`src/rtl/pico_mm_arbiter_pkg.sv`:
```
// Shared types and the round-robin search used by the PicoMm master arbiter.
// Sized for up to NM_MAX masters so other shared peripherals can reuse it.
package pico_arb_pkg;

  localparam int NM_MAX = 8;
  localparam int IW     = $clog2(NM_MAX);

  typedef struct packed {
    logic          v;
    logic [IW-1:0] id;
  } rd_tag_t;

  typedef struct packed {
    logic          hit;
    logic [IW-1:0] idx;
  } rr_pick_t;

  // Search starts at ptr and wraps by explicit compare, so NM need not be a power of two
  function automatic rr_pick_t rr_pick(input logic [NM_MAX-1:0] req,
                                       input logic [IW-1:0]     ptr,
                                       input int                nm);
    rr_pick_t r;
    int       c;
    r = '0;
    for (int k = 0; k < NM_MAX; k++) begin
      c = int'(ptr) + k;
      if (c > nm - 1) c = c - nm;
      if (k < nm && !r.hit && c >= 0 && c < NM_MAX && req[c]) begin
        r.hit = 1'b1;
        r.idx = IW'(c);
      end
    end
    return r;
  endfunction

endpackage

```
`src/rtl/pico_mm_arbiter_if.sv`:
```
// Bundle of the per-master request side and the single shared slave port.
interface pico_mm_arbiter_if #(
  parameter int NM = 2,
  parameter int AW = 32,
  parameter int DW = 32
);

  logic [NM-1:0][AW-1:0] m_addr;
  logic [NM-1:0]         m_write;
  logic [NM-1:0]         m_read;
  logic [NM-1:0][DW-1:0] m_wrdata;
  logic [NM-1:0]         m_ack;
  logic [DW-1:0]         m_rddata;
  logic [NM-1:0]         m_rdvalid;
  logic [AW-1:0]         s_addr;
  logic                  s_write;
  logic                  s_read;
  logic [DW-1:0]         s_wrdata;
  logic [DW-1:0]         s_rddata;

  // Arbiter view: takes master requests, drives the slave port
  modport slave (
    input  m_addr, m_write, m_read, m_wrdata, s_rddata,
    output m_ack, m_rddata, m_rdvalid, s_addr, s_write, s_read, s_wrdata
  );

  modport master (
    output m_addr, m_write, m_read, m_wrdata, s_rddata,
    input  m_ack, m_rddata, m_rdvalid, s_addr, s_write, s_read, s_wrdata
  );

endinterface

```
`src/rtl/pico_mm_arbiter_rr_arbiter.sv`:
```
// Purely combinational round-robin picker: first request at or after i_ptr wins.
module rr_arbiter
  import pico_arb_pkg::*;
#(
  parameter int NM = 2,
  localparam int PW = $clog2(NM)
) (
  input  logic [NM-1:0] i_req,
  input  logic [PW-1:0] i_ptr,
  output logic          o_hit,
  output logic [PW-1:0] o_idx
);

  rr_pick_t w_pick;

  assign w_pick = rr_pick(NM_MAX'(i_req), IW'(i_ptr), NM);
  assign o_hit  = w_pick.hit;
  assign o_idx  = PW'(w_pick.idx);

endmodule

```
`src/rtl/pico_mm_arbiter.sv`:
```
// Shares one PicoMm slave port between NM masters with per-transaction
// round-robin grants, registered slave timing and tagged read returns.
module pico_mm_arbiter
  import pico_arb_pkg::*;
#(
  parameter int NM    = 2,
  parameter int AW    = 32,
  parameter int DW    = 32,
  parameter int RDLAT = 1
) (
  input  logic               clk,
  input  logic               rst_n,
  pico_mm_arbiter_if.slave   bus
);

  localparam int PW = $clog2(NM);

  logic [NM-1:0] w_req;
  logic          w_hit;
  logic [PW-1:0] w_idx;
  logic [PW-1:0] w_ptr_nxt;
  logic [NM-1:0] w_rdvalid;

  logic [NM-1:0] r_ack;
  logic          r_write;
  logic          r_read;
  logic [AW-1:0] r_addr;
  logic [DW-1:0] r_wrdata;
  logic [PW-1:0] r_ptr;
  logic [PW-1:0] r_id;
  rd_tag_t       r_tag [RDLAT];

  // A master in its ack cycle may still show the old request, so mask it out
  assign w_req = (bus.m_write | bus.m_read) & ~r_ack;

  rr_arbiter #(.NM(NM)) u_rr (
    .i_req (w_req),
    .i_ptr (r_ptr),
    .o_hit (w_hit),
    .o_idx (w_idx)
  );

  assign w_ptr_nxt = (w_idx == PW'(NM - 1)) ? '0 : w_idx + 1'b1;

  always_ff @(posedge clk) begin
    if (!rst_n) begin
      r_ack    <= '0;
      r_write  <= 1'b0;
      r_read   <= 1'b0;
      r_addr   <= '0;
      r_wrdata <= '0;
      r_ptr    <= '0;
      r_id     <= '0;
      for (int i = 0; i < RDLAT; i++) r_tag[i] <= '0;
    end else begin
      r_ack   <= '0;
      r_write <= 1'b0;
      r_read  <= 1'b0;
      if (w_hit) begin
        r_ack[w_idx] <= 1'b1;
        r_addr       <= bus.m_addr[w_idx];
        r_wrdata     <= bus.m_wrdata[w_idx];
        r_write      <= bus.m_write[w_idx];
        r_read       <= bus.m_read[w_idx] & ~bus.m_write[w_idx];
        r_ptr        <= w_ptr_nxt;
        r_id         <= w_idx;
      end
      // Tag enters alongside s_read so the last stage lines up with s_rddata
      r_tag[0] <= '{v: r_read, id: IW'(r_id)};
      for (int i = 1; i < RDLAT; i++) r_tag[i] <= r_tag[i-1];
    end
  end

  always_comb begin
    w_rdvalid = '0;
    for (int i = 0; i < NM; i++)
      w_rdvalid[i] = r_tag[RDLAT-1].v && (r_tag[RDLAT-1].id == IW'(i));
  end

  assign bus.m_ack     = r_ack;
  assign bus.m_rdvalid = w_rdvalid;
  assign bus.m_rddata  = bus.s_rddata;
  assign bus.s_addr    = r_addr;
  assign bus.s_wrdata  = r_wrdata;
  assign bus.s_write   = r_write;
  assign bus.s_read    = r_read;

endmodule

```
`src/flat_wrapper.sv`:
```
// flat-port wrapper written by rule: the top's interface ports become plain ports
module pico_mm_arbiter_flat import pico_arb_pkg::*;
#(
  parameter int NM    = 2,
  parameter int AW    = 32,
  parameter int DW    = 32,
  parameter int RDLAT = 1
)
  (clk, rst_n, bus_m_addr, bus_m_write, bus_m_read, bus_m_wrdata, bus_s_rddata, bus_m_ack, bus_m_rddata, bus_m_rdvalid, bus_s_addr, bus_s_write, bus_s_read, bus_s_wrdata);
  pico_mm_arbiter_if #(.NM(NM), .AW(AW), .DW(DW)) bus_i ();
  input  logic clk;
  input  logic rst_n;
  input wire logic [$bits(bus_i.m_addr)-1:0] bus_m_addr;
  input wire logic [$bits(bus_i.m_write)-1:0] bus_m_write;
  input wire logic [$bits(bus_i.m_read)-1:0] bus_m_read;
  input wire logic [$bits(bus_i.m_wrdata)-1:0] bus_m_wrdata;
  input wire logic [$bits(bus_i.s_rddata)-1:0] bus_s_rddata;
  output wire logic [$bits(bus_i.m_ack)-1:0] bus_m_ack;
  output wire logic [$bits(bus_i.m_rddata)-1:0] bus_m_rddata;
  output wire logic [$bits(bus_i.m_rdvalid)-1:0] bus_m_rdvalid;
  output wire logic [$bits(bus_i.s_addr)-1:0] bus_s_addr;
  output wire logic [$bits(bus_i.s_write)-1:0] bus_s_write;
  output wire logic [$bits(bus_i.s_read)-1:0] bus_s_read;
  output wire logic [$bits(bus_i.s_wrdata)-1:0] bus_s_wrdata;
  assign bus_i.m_addr = bus_m_addr;
  assign bus_i.m_write = bus_m_write;
  assign bus_i.m_read = bus_m_read;
  assign bus_i.m_wrdata = bus_m_wrdata;
  assign bus_i.s_rddata = bus_s_rddata;
  assign bus_m_ack = bus_i.m_ack;
  assign bus_m_rddata = bus_i.m_rddata;
  assign bus_m_rdvalid = bus_i.m_rdvalid;
  assign bus_s_addr = bus_i.s_addr;
  assign bus_s_write = bus_i.s_write;
  assign bus_s_read = bus_i.s_read;
  assign bus_s_wrdata = bus_i.s_wrdata;
  pico_mm_arbiter #(.NM(NM), .AW(AW), .DW(DW), .RDLAT(RDLAT)) u_core (.clk(clk), .rst_n(rst_n), .bus(bus_i));
endmodule
```
`config.mk`:
```
export PLATFORM = asap7
export DESIGN_NAME = pico_mm_arbiter_flat
export DESIGN_NICKNAME = d
export VERILOG_FILES = /design/src/rtl/pico_mm_arbiter_pkg.sv /design/src/rtl/pico_mm_arbiter_if.sv /design/src/rtl/pico_mm_arbiter_rr_arbiter.sv /design/src/rtl/pico_mm_arbiter.sv /design/src/flat_wrapper.sv
export SDC_FILE = /design/constraint.sdc
export NUM_CORES = 1
export LEC_CHECK = 0
export ABC_AREA = 0
export ABC_CLOCK_PERIOD_IN_PS = 210
export BUFFER_PORTS_ARGS = -buffer_cell BUFx4_ASAP7_75t_R
export CAP_MARGIN = 30
export CELL_PAD_IN_SITES_DETAIL_PLACEMENT = 0
export CELL_PAD_IN_SITES_GLOBAL_PLACEMENT = 1
export CORE_MARGIN = 1
export CORE_UTILIZATION = 30
export CORNER = TC
export CTS_BUF_LIST = BUFx2_ASAP7_75t_R BUFx4_ASAP7_75t_R BUFx8_ASAP7_75t_R
export CTS_CLUSTER_SIZE = 30
export DETAILED_ROUTE_END_ITERATION = 7
export GPL_TIMING_DRIVEN = 0
export HOLD_SLACK_MARGIN = 2.0
export PLACE_DENSITY_LB_ADDON = 0.15
export SLEW_MARGIN = 20
export SYNTH_ARGS = -nofsm -noshare
export SYNTH_HDL_FRONTEND = slang
export SYNTH_HIERARCHICAL = 1
export SYNTH_MINIMUM_KEEP_SIZE = 0
export SYNTH_SLANG_ARGS = --single-unit
```
`constraint.sdc`:
```
# times in ps, capacitances in fF
create_clock -name clk -period 210 [get_ports clk]
set_input_delay 10.5 -clock clk [delete_from_list [all_inputs] [get_ports clk]]
set_output_delay 10.5 -clock clk [all_outputs]
set_load 0.5 [all_outputs]
```
-- Yosys cells after proc, flatten, opt, wreduce, memory -nomap -nowiden
Memories as Yosys holds them, arrays and structs flattened.
Index checks and enable logic that the tools add are counted.
W data, S select, Z words.
- memory bits (writable): 2
- register bits after elaboration: 70
- logic and storage cells: 65
- memories kept: 1
- output and inout bits: 102
- memory list (name ; words ; width ; rd ports ; clocked after memory_dff ; wr ports ; RTL line ; source):
    u_core.r_tag ; 1 ; 2 ; 1 ; 0 ; 1 ; pico_mm_arbiter.sv:31 ; rd_tag_t r_tag [RDLAT];
- reduce and logical (&&, ||, !) cells: 12
- $add $sub $neg: 4
- equality and inequality tests: 1
- mux-type cells: 25
- order comparisons: 10
- bitwise logic cells: 5
- operator list (kind ; number):
    $mux W32 ; 6
    $lt A32 B5 Y1 const B ; 4
    $ge A32 B1 Y1 const B ; 2
    $mux W1 ; 13
    $logic_and A1 B1 Y1 ; 8
    $mux W4 ; 2
    $bmux W1 S3 ; 2
    $eq A3 B1 Y1 const B ; 1
    $logic_not A3 Y1 ; 1
    $sub A1 B2 Y3 const B ; 1
    $sub A2 B2 Y3 const B ; 1
    $add A1 B1 Y2 const B ; 1
    $and A2 B2 Y2 ; 1
    $gt A2 B1 Y1 const B ; 1
    $lt A1 B2 Y1 const B ; 1
    $mux W2 ; 1
    $not A2 Y2 ; 1
    $or A2 B2 Y2 ; 1
    $reduce_and A2 Y1 ; 1
    $reduce_or A2 Y1 ; 1
    $add A1 B1 Y1 const B ; 1
    $and A1 B1 Y1 ; 1
    $demux W1 S1 ; 1
    $ge A1 B1 Y1 const B ; 1
    other kinds (3) ; 3

-- Depth between registers and ports, before layout
Gate-level depths: netlist of the first run.
- word-level depth: 16
- gate-level depth with buffers: 8
- gate-level depth less buffers: 6

-- Cells and area by module
Netlist of the first run, hierarchy kept.
- modules (own cells, without submodules) (module ; cells an instance ; instances ; area an instance (µm²)):
    pico_mm_arbiter ; 490 ; 1 ; 55.681
    rr_arbiter ; 3 ; 1 ; 0.262

-- Least setup slack after synthesis of the first run
No wires, ideal clock.
- path type: register to register
- start point: register u_core.r_ack[0] (netlist: u_core/bus.m_ack[0])
- end point: register u_core.r_addr[0] (netlist: u_core/bus.s_addr[0])
- cell stages (with the launch flop): 8
- path slack: -22.5 ps
- buffers on the path: 3
- arrival time: 215.0 ps
- library setup time: 17.5 ps
- cells stage by stage: DFFHQNx1 > OA21x2 > OR2x4 > BUFx3 > INVx1 > BUFx3 > BUFx3 > OA21x2
- elaborated cells on any way between the ends: 17
- classes of those cells: 10 x mux; 2 x bitwise; 5 x reduce/logical
- RTL lines (element ; RTL line ; source):
    start: declaration ; pico_mm_arbiter.sv:24 ; logic [NM-1:0] r_ack;
    start signal: assignment ; pico_mm_arbiter.sv:47 ; r_ack <= '0;
    start signal: assignment ; pico_mm_arbiter.sv:56 ; r_ack <= '0;
    start signal: indexed assignment ; pico_mm_arbiter.sv:60 ; r_ack[w_idx] <= 1'b1;
    $not A2 Y2 (*) ; pico_mm_arbiter.sv:34 ; assign w_req = (bus.m_write | bus.m_read) & ~r_ack;
    $and A2 B2 Y2 (*) ; pico_mm_arbiter.sv:34 ;
    via u_core.w_req[0] ; pico_mm_arbiter.sv:18 ; logic [NM-1:0] w_req;
    $bmux W1 S3 ; pico_mm_arbiter_pkg.sv:28 ; if (k < nm && !r.hit && c >= 0 && c < NM_MAX && req[c]) begin
    $mux W1 (implied by the code) (2 in series) ; pico_mm_arbiter_pkg.sv:28 ;
    $logic_and A1 B1 Y1 ; pico_mm_arbiter_pkg.sv:28 ;
    $mux W4 ; pico_mm_arbiter_pkg.sv:28 ;
    $logic_not A1 Y1 ; pico_mm_arbiter_pkg.sv:28 ;
    $logic_and A1 B1 Y1 (3 in series) ; pico_mm_arbiter_pkg.sv:28 ;
    $mux W4 (*) ; pico_mm_arbiter_pkg.sv:28 ;
    via u_core.w_hit ; pico_mm_arbiter.sv:19 ; logic w_hit;
    end signal: assignment ; pico_mm_arbiter.sv:61 ; r_addr <= bus.m_addr[w_idx];
    end: declaration ; pico_mm_arbiter.sv:27 ; logic [AW-1:0] r_addr;
Mark *: on every way through the listed nets, which the timed path passes. The rest lies on a longest branch. The select of a mux whose other input is x is not followed.
A chain may end at the register's enable or synchronous reset.

-- Worst setup path after layout of the first run
- start point: register u_core.r_ack[0] (netlist: u_core/bus.m_ack[0])
- end point: register u_core.r_wrdata[19] (netlist: u_core/bus.s_wrdata[19])
- cells in the longest elaborated chain, start to end: 14
- elaborated cells on any way between the ends: 17
- classes of those cells: 10 x mux; 2 x bitwise; 5 x reduce/logical
- RTL lines (element ; RTL line ; source):
    $not A2 Y2 (*) ; pico_mm_arbiter.sv:34 ;
    $and A2 B2 Y2 (*) ; pico_mm_arbiter.sv:34 ;
    via u_core.w_req[0] ; pico_mm_arbiter.sv:18 ;
    $bmux W1 S3 ; pico_mm_arbiter_pkg.sv:28 ;
    $mux W1 (implied by the code) (2 in series) ; pico_mm_arbiter_pkg.sv:28 ;
    $logic_and A1 B1 Y1 ; pico_mm_arbiter_pkg.sv:28 ;
    $mux W4 ; pico_mm_arbiter_pkg.sv:28 ;
    $logic_not A1 Y1 ; pico_mm_arbiter_pkg.sv:28 ;
    $logic_and A1 B1 Y1 (3 in series) ; pico_mm_arbiter_pkg.sv:28 ;
    $mux W4 (*) ; pico_mm_arbiter_pkg.sv:28 ;
    via u_core.w_idx ; pico_mm_arbiter.sv:20 ; logic [PW-1:0] w_idx;
    $mux W32 (implied by the code) (*) (2 in series) ; pico_mm_arbiter.sv:62 ; r_wrdata <= bus.m_wrdata[w_idx];
    end signal: assignment ; pico_mm_arbiter.sv:62 ;
    end: declaration ; pico_mm_arbiter.sv:28 ; logic [DW-1:0] r_wrdata;
Marks and branches as above.

==> run summary, run 1 <==
Data arrives at the worst endpoint at 297 ps. The count of pins over their slew limit is 0. Timing would allow up to 4079 MHz.

The tools report the cell count after synthesis as 493. For this run, the detailed router's first-pass iteration total came to 2. Number of nets produced by synthesis: 659. TritonCTS built the clock tree. The die boundary width was 15.66 um; the clock insertion delay at the later pin of the skew report was 62 ps.

Buffers inserted during clock tree synthesis total 9. Dividing the detail-routed wire length by the instance count gives 1.802 um. The initialized floorplan defines 50 standard-cell rows.

The clock transition time at the flip-flop clock pins of the worst setup and hold paths came out at 22 ps. After legalization and detailed placement, the total HPWL measured 1305 um. The most repeated cell in the gate-level netlist after synthesis was OA21x2_ASAP7_75t_R. Relative contribution of the clock network to total power: 0.185.

Register share of total power: 0.353. Number of failing setup endpoints in the final timing report: 68. The finished layout holds 920 standard cells, fillers aside. Sorting the synthesized cells by how often they occur yields OA21x2_ASAP7_75t_R (135), INVx1_ASAP7_75t_R (75), DFFHQNx1_ASAP7_75t_R (72). The part of the Yosys area used for sequential elements is 0.3753. The worst setup path is launched from a flip-flop.

The first global-routing pass estimated 2594 um of wire. In the final timing run, aggregate negative setup slack is -1967 ps. The average instance in the mapped netlist occupies 0.1135 um2.

For the global routing M2 resource utilization, the log shows 0.1661. After synthesis, the largest family of logic cells by area is compound AO/OA/AOI/OAI gates. At the pin with the least slew margin, the transition time is 40.26 ps. The run gives 183.7 um2 as the area inside the core boundary. The run gives 83.15 um2 as the standard cell area after detailed placement.

Cell at the root of the clock tree: BUFx4_ASAP7_75t_R. Final clock skew: 3.126 ps. Global-route layer with the greatest usage: M2.

The die covers 245.1 um2. For this run, the leading register cell type out of synthesis is DFFHQNx1_ASAP7_75t_R. The leakage component of the power is 92.18 nW, and the share of flip-flops with an asynchronous set or reset after synthesis is 0. Using the TritonRoute via totals, the vias-per-cell ratio works out to 5.742.

The clock drives 72 sinks. In this run the cell area of the synthesized design comes to 55.94 um2. The routed design has 1658 um of wire. Initial core utilization: 0.3045.

The final design instance area without fill was 92.09 um2; the remaining number of nets flagged by the antenna check after routing was 0. The clock tree synthesis step divided the H-tree into 3 levels. For the global-route total usage across every layer, the log shows 0.08276.

The M4 track utilization from global routing was 0.03494. The number of global-route vias before repair is 5,642, and the complex-gate fraction of the synthesized area is 0.3500. The routed layout has 5,283 vias.

In this run the worst path has a maximum fanout of 10. The final layout net count is 981, and the number of distinct library cells after synthesis is 13. The run gives 2 as the maximum number of buffers from clock root to sink. The post-placement setup slack is -42.38 ps. Counting flops and latches in the post-synthesis netlist gives 72. The worst min-delay path category is in -> reg. The adder and majority cell fraction of the synthesized area came out at 0. The checks that failed: negative setup slack. The end-of-flow core utilization is 0.5013.

The net load switching power is 399.7 uW, and the die boundary height is 15.66 um. The run gives 5.087 ps as the final hold slack. The flow ran to the end, but the final reports show violations.

The count of buffers inserted at the top-level ports is 234. The combinational power share was 0.461; the count of synthesis-stage warnings from yosys was 34. The tools report the nature of the critical path endpoint as a flip-flop.

Routability-driven placement finished with a final weighted congestion of 0.5574. The total power density per cell area came out at 15,840 mW/mm2. The peak supply drop came out at 3.883 mV. Sorting the synthesized cells by area gives the leading types as DFFHQNx1_ASAP7_75t_R (38%), OA21x2_ASAP7_75t_R (25%), AND2x2_ASAP7_75t_R (11%).

Entering global routing, the biggest net connects 13 pins. The run gives 0 as the final hold violation count. For the placed instance count, the log shows 827. Setup repair after global routing could not meet its margin everywhere.

The run gives 50 as the DRC violation total after the first TritonRoute iteration. The global-route M3 utilization is 0.1605, and the total chip power is 1.459 mW. The final clock period utilization by the worst path is 1.167, and the share of the synthesized area in the top cell type is 0.3753.

The repair_antennas step left the layout with diodes totalling 0. Summed over all instances, the cell type with the most area after synthesis is DFFHQNx1_ASAP7_75t_R. For the final worst-path setup slack, the log shows -35.14 ps. Pin placement for this block handled 268 I/O pins. STA puts the critical path data required time at 261 ps.

The layout overhead on the synthesized area is 64.61%, and the share of post-route cells with drive strength above 1 is 0.7354. The internal power of the cells totals 1.059 mW. Type of the setup path with the least slack: reg -> reg. The switching share of power was 0.2739. The fraction of the mapped netlist area in simple logic gates is 0.1178, and the total grt overflow is 0. For this run, design rule violations remaining after detail routing come to 0. The max-slew headroom at the worst pin is 0.8742. The routed design could run at a clock period as short as 245.1 ps. The tools report the max-cap violation count as 0. The parity-gate share of the synthesized area counting xor and xnor cells works out to 0.
flip-flops by register name (all words and copies together) (netlist names):
register	flops
u_core/bus.s_write	1
u_core/bus.m_ack	2
u_core/r_ptr	1
u_core/bus.s_read	1
u_core/r_id	1
u_core/bus.s_wrdata	32
u_core/r_tag	2
u_core/bus.s_addr	32
cell usage in the layout (no fill, tap or decap), drive strengths merged:
cell type / Yosys / final
AND3: 5 / 5
OA211: 1 / 1
NOR2: 1 / 1
AND2: 68 / 68
AO21: 65 / 65
DFFHQN: 72 / 72
OA21: 135 / 135
INV: 76 / 80
OR2: 1 / 1
BUF: 69 / 392
routing by layer:
metal  wire, um  vias up  part of all wire
M1            -     2188                 -
M2          624     2608              0.38
M3          727      328              0.44
M4          158      159             0.095
M5          147        0             0.089
M6            0        0                 0
M7            0        -                 0
cells by family (layout without fill, tap and decap cells):
| group | count (synthesis) | count (layout) |
|---|---|---|
| buf+inv | 145 | 472 |
| flops | 72 | 72 |
| simple gates | 75 | 75 |
| compound gates | 201 | 201 |
path summary, 6_finish.rpt:
path	from	to	slack [ps]	cells past startpoint
max	u_core/bus.m_ack[0]$_SDFF_PN0_	u_core/bus.s_wrdata[19]$_SDFFE_PN0P_	-35	9
max reg2reg	u_core/bus.m_ack[0]$_SDFF_PN0_	u_core/bus.s_wrdata[19]$_SDFFE_PN0P_	-35	9
min	bus_m_write[1]	u_core/bus.s_read$_SDFF_PN0_	5	4
min reg2reg	u_core/r_id$_SDFFE_PN0P_	u_core/r_tag[0][0]$_SDFF_PN0_	63	2
repair_timing:
| action | in CTS | in global routing |
|---|---|---|
| hold buffers | 68 | 0 |
| pin swaps | 2 | 1 |
| gates cloned | 3 | 1 |
| setup endpoints to repair | 70 | 69 |
| hold endpoints to repair | 66 | 0 |
| resized for setup | 30 | 5 |
| setup buffers | 6 | 1 |
critical path, stage by stage, from the launching register on:
cell	delay [ps]
DFFHQNx1_ASAP7_75t_R	57
OA21x2_ASAP7_75t_R	26
INVx1_ASAP7_75t_R	8
OA21x2_ASAP7_75t_R	29
BUFx6f_ASAP7_75t_R	22
INVx6_ASAP7_75t_R	10
BUFx12f_ASAP7_75t_R	19
BUFx12f_ASAP7_75t_R	19
AO21x1_ASAP7_75t_R	19
OA21x2_ASAP7_75t_R	21
layout make-up:
class                      instances  area [um2]
multi-input combinational        276       26.46
clock inverter                     4      0.3353
inverter                          76       3.412
fill                            1029       91.62
sequential                        72       21.00
buffer                            68       6.474
clock buffer                      12       1.341
tap                              100       2.916
timing repair buffer             312       30.15
power by group through the flow:
stage	clock network (mW)	logic [mW]	registers, mW
6_report	0.271	0.673	0.515
5_1_grt	0.291	0.708	0.518
4_1_cts	0.278	0.678	0.516
3_5_place_dp	0	0.605	0.533
3_3_place_gp	0	0.603	0.533
2_1_floorplan	0	0.375	0.531
Note: power is estimated with default switching activity, not from simulation.
==> run 2, diff against run 1 <==
--- a/config.mk
+++ b/config.mk
@@ -9,10 +9,8 @@
 export ABC_CLOCK_PERIOD_IN_PS = 210
 export BUFFER_PORTS_ARGS = -buffer_cell BUFx4_ASAP7_75t_R
 export CAP_MARGIN = 30
-export CELL_PAD_IN_SITES_DETAIL_PLACEMENT = 0
-export CELL_PAD_IN_SITES_GLOBAL_PLACEMENT = 1
 export CORE_MARGIN = 1
-export CORE_UTILIZATION = 30
+export CORE_UTILIZATION = 42
 export CORNER = TC
 export CTS_BUF_LIST = BUFx2_ASAP7_75t_R BUFx4_ASAP7_75t_R BUFx8_ASAP7_75t_R
 export CTS_CLUSTER_SIZE = 30
==> run summary, run 2 (same netlist as run 1, synthesis figures left out) <==
The run gives 0 (unchanged) as the remaining number of nets flagged by the antenna check after routing. The total inserted antenna cells was 0 (unchanged). Final layout net count: 985 (was 981). The depth of the critical timing path with buffers and inverters included is 8 (was 9), and the first-pass GRT wire length is 2497 um (was 2594 um).

The logs give 559 um (was 624 um) for the length of routed wiring on M2 and 61 ps (was 62 ps) for the clock insertion delay at the later pin of the skew report. Number of global-route vias before repair: 5,589 (was 5,642). The die boundary width was 13.54 um (was 15.66 um).

The critical-path cell with the highest stage delay was DFFHQNx1_ASAP7_75t_R (unchanged). The DRC violation total after the first TritonRoute iteration was 56 (was 50); the peak supply drop was 5.640 mV (was 3.883 mV). The mean number of vias per cell is 5.974 (was 5.742). The run gives 0.8765 (was 0.8742) as the max-slew headroom at the worst pin. The count of pins over their slew limit is 0 (unchanged), and the worst reg2reg path depth is 8 (was 9).

The nature of the critical path endpoint was a flip-flop (unchanged). Top fanout value on the critical path: 10 (unchanged). The slack of the worst reg-to-reg path is -37 ps (was -35 ps), and the max-cap violation count is 0 (unchanged).

The run gives 2 (unchanged) as the maximum number of buffers from clock root to sink. Detail-routed net length per standard cell: 1.785 um (was 1.802 um). The run gives 306 ps (was 297 ps) as the data arrival at the endpoint of the critical path.

The logs give 0 (unchanged) for the final hold violation count and -36.59 ps (was -35.14 ps) for the final worst-path setup slack. Commonest non-fill, non-tap cells in the layout: BUFx4_ASAP7_75t_R (243), OA21x2_ASAP7_75t_R (135), BUFx2_ASAP7_75t_R (120) (was BUFx4_ASAP7_75t_R (243), OA21x2_ASAP7_75t_R (135), BUFx2_ASAP7_75t_R (119)). The final clock period utilization by the worst path was 1.174 (was 1.167). The clock transition time at the flip-flop clock pins of the worst setup and hold paths was 22 ps (about the same); the number of failing setup endpoints in the final timing report was 67 (was 68). The delay of the slowest critical-path stage is 57 ps (about the same). Final design instance area without fill: 91.94 um2 (was 92.09 um2). The tools report the iteration count of the initial detailed-routing pass as 3 (was 2). Start point of the critical path: u_core/bus.m_ack[0]$_SDFF_PN0_ (unchanged).

Setup repair after global routing could not meet its margin everywhere. The total negative setup slack was -2066 ps (was -1967 ps); the filler cell count in the final layout was 720 (was 1,029). The highest metal layer with signal wires was M5 (unchanged). The data required time of the worst path was 269 ps (was 261 ps).

The flow ran to the end, but the final reports show violations. For the final clock skew, the log shows 3.415 ps (was 3.126 ps). The tools report the launching point of the worst reg2reg path as u_core/bus.m_ack[0]$_SDFF_PN0_ (unchanged). The end-of-flow core utilization is 0.7049 (was 0.5013), and the pin slew with the least headroom to its limit is 39.53 ps (was 40.26 ps). The run gives 735 um (was 727 um) as the wire length on M3. The tools report the total wirelength of the detailed-routed design as 1617 um (was 1658 um). The clock period minus final worst setup slack was 246.6 ps (was 245.1 ps); the leakage component of the power was 93.06 nW (was 92.18 nW).

The cell at the root of the clock tree was BUFx4_ASAP7_75t_R (unchanged). Kind of cell adding the most delay to the critical path: compound AO/OA/AOI/OAI gates (unchanged). The global-route total usage across every layer is 0.1066 (was 0.08276), and the level count of the clock H-tree is 3 (unchanged). The share of post-route cells with drive strength above 1 came out at 0.7360 (was 0.7354). Type of the setup path with the least slack: reg -> reg (unchanged). The area inside the core boundary was 130.4 um2 (was 183.7 um2). TritonCTS built the clock tree. For the routability congestion estimate from global placement, the log shows 0.5520 (was 0.5574).

The standard cell area after detailed placement was 82.68 um2 (was 83.15 um2). For the total number of placement rows, the log shows 42 (was 50). Violations in the final reports: negative setup slack (unchanged). The total chip power is 1.442 mW (was 1.459 mW). The initial core utilization was 0.4289 (was 0.3045). The total power density per cell area is 15,690 mW/mm2 (was 15,840 mW/mm2). The endpoint of the most critical register-to-register path is u_core/bus.s_wrdata[27]$_SDFFE_PN0P_ (was u_core/bus.s_wrdata[19]$_SDFFE_PN0P_). The via count was 5,412 (was 5,283); the maximum number of pins on one net before global-route repair was 12 (was 13). The worst min-delay path category is in -> reg (unchanged).

End of the critical path: u_core/bus.s_wrdata[27]$_SDFFE_PN0P_ (was u_core/bus.s_wrdata[19]$_SDFFE_PN0P_). The wire length on M4 was 176 um (was 158 um). The logs give 268 (unchanged) for the I/O pin count and 72 (unchanged) for the number of sinks driven by the clock tree. The post-DP HPWL was 1248 um (was 1305 um); the die boundary height was 13.54 um (was 15.66 um). The DRC violations left is 0 (unchanged). The buffers plus inverters on the worst setup path works out to 3 (was 5).

TritonCTS buffer count: 9 (unchanged). The critical path's most frequent cell was OA21x2_ASAP7_75t_R (unchanged). The layout overhead on the synthesized area was 64.35% (was 64.61%); the total grt overflow was 0 (unchanged). Count of buffers inserted at the top-level ports: 234 (unchanged). The startpoint kind of the worst setup timing path was a flip-flop (unchanged).

Worst path cell trace: OA21x2 -> INVx1 -> OA21x2 -> BUFx6f -> BUFx12f -> AND2x2 -> AO21x1 -> OA21x2 (was OA21x2 -> INVx1 -> OA21x2 -> BUFx6f -> INVx6 -> BUFx12f -> BUFx12f -> AO21x1 -> OA21x2). Most common cell after layout, fill and taps aside: BUFx4_ASAP7_75t_R (unchanged). The maximum clock rate was 4055 MHz (was 4079 MHz); the overall die area was 183.4 um2 (was 245.1 um2).
[run 2: final cells by class]
cell class / instances / area [um2] / share of cell area
buffer: 69 / 6.780 / 0.07374
timing repair buffer: 315 / 30.14 / 0.3278
clock inverter: 3 / 0.2187 / 0.002379
multi-input combinational: 276 / 26.64 / 0.2897
clock buffer: 11 / 1.268 / 0.01380
inverter: 76 / 3.455 / 0.03758
sequential: 72 / 21.00 / 0.2284
tap: 84 / 2.449 / 0.02664
[run 2: worst min-delay path, stage by stage]
cell	delay (ps)
BUFx4_ASAP7_75t_R	20
INVx1_ASAP7_75t_R	7
AND3x1_ASAP7_75t_R	14
OA211x2_ASAP7_75t_R	30
[run 2: through the flow]
stage | hold WS (ps) | instances | setup WS, ps
floorplan | 32.65 | 493 | -15.88
global placement | 55.35 | 811 | -38.48
detailed placement | 55.29 | 811 | -37.96
CTS | 4.101 | 901 | -34.86
global route | 3.685 | 906 | -42.67
finish | 5.935 | 906 | -36.59
[run 2: per-layer routing]
layer / up-vias / global-route usage
M1: 2194 / -
M2: 2669 / 0.2080
M3: 384 / 0.2118
M4: 165 / 0.04791
M5: 0 / 0.05656
M6: 0 / 0
M7: - / 0
[run 2: how the worst min path moves through the flow]
stage                     start                            end  slack (ps)  depth (start not counted)
3_5_place_dp    bus_s_rddata[7]                bus_m_rddata[7]          55                          2
3_3_place_gp   bus_s_rddata[25]               bus_m_rddata[25]          55                          2
5_1_grt          bus_m_write[1]   u_core/bus.s_read$_SDFF_PN0_           4                          4
2_1_floorplan    bus_m_write[0]  u_core/bus.s_write$_SDFF_PN0_          33                          2
4_1_cts          bus_m_write[1]   u_core/bus.s_read$_SDFF_PN0_           4                          4
6_report         bus_m_write[1]   u_core/bus.s_read$_SDFF_PN0_           6                          4
[run 2: repair_timing]
action	4_1_cts	5_1_grt
hold buffers	68	0
cloned	2	1
setup buffers	6	5
endpoints found under the setup margin	69	70
gates resized for setup	16	22
pin swaps	2	0
endpoints found under the hold margin	66	0
[run 2: report_power, final]
group	switching [mW]	internal (mW)	leakage (nW)	total, mW
Combinational	0.234	0.440	74.9	0.674
Sequential	0.0172	0.499	16.4	0.516
Clock	0.138	0.114	1.78	0.252
Total	0.389	1.05	93.1	1.44
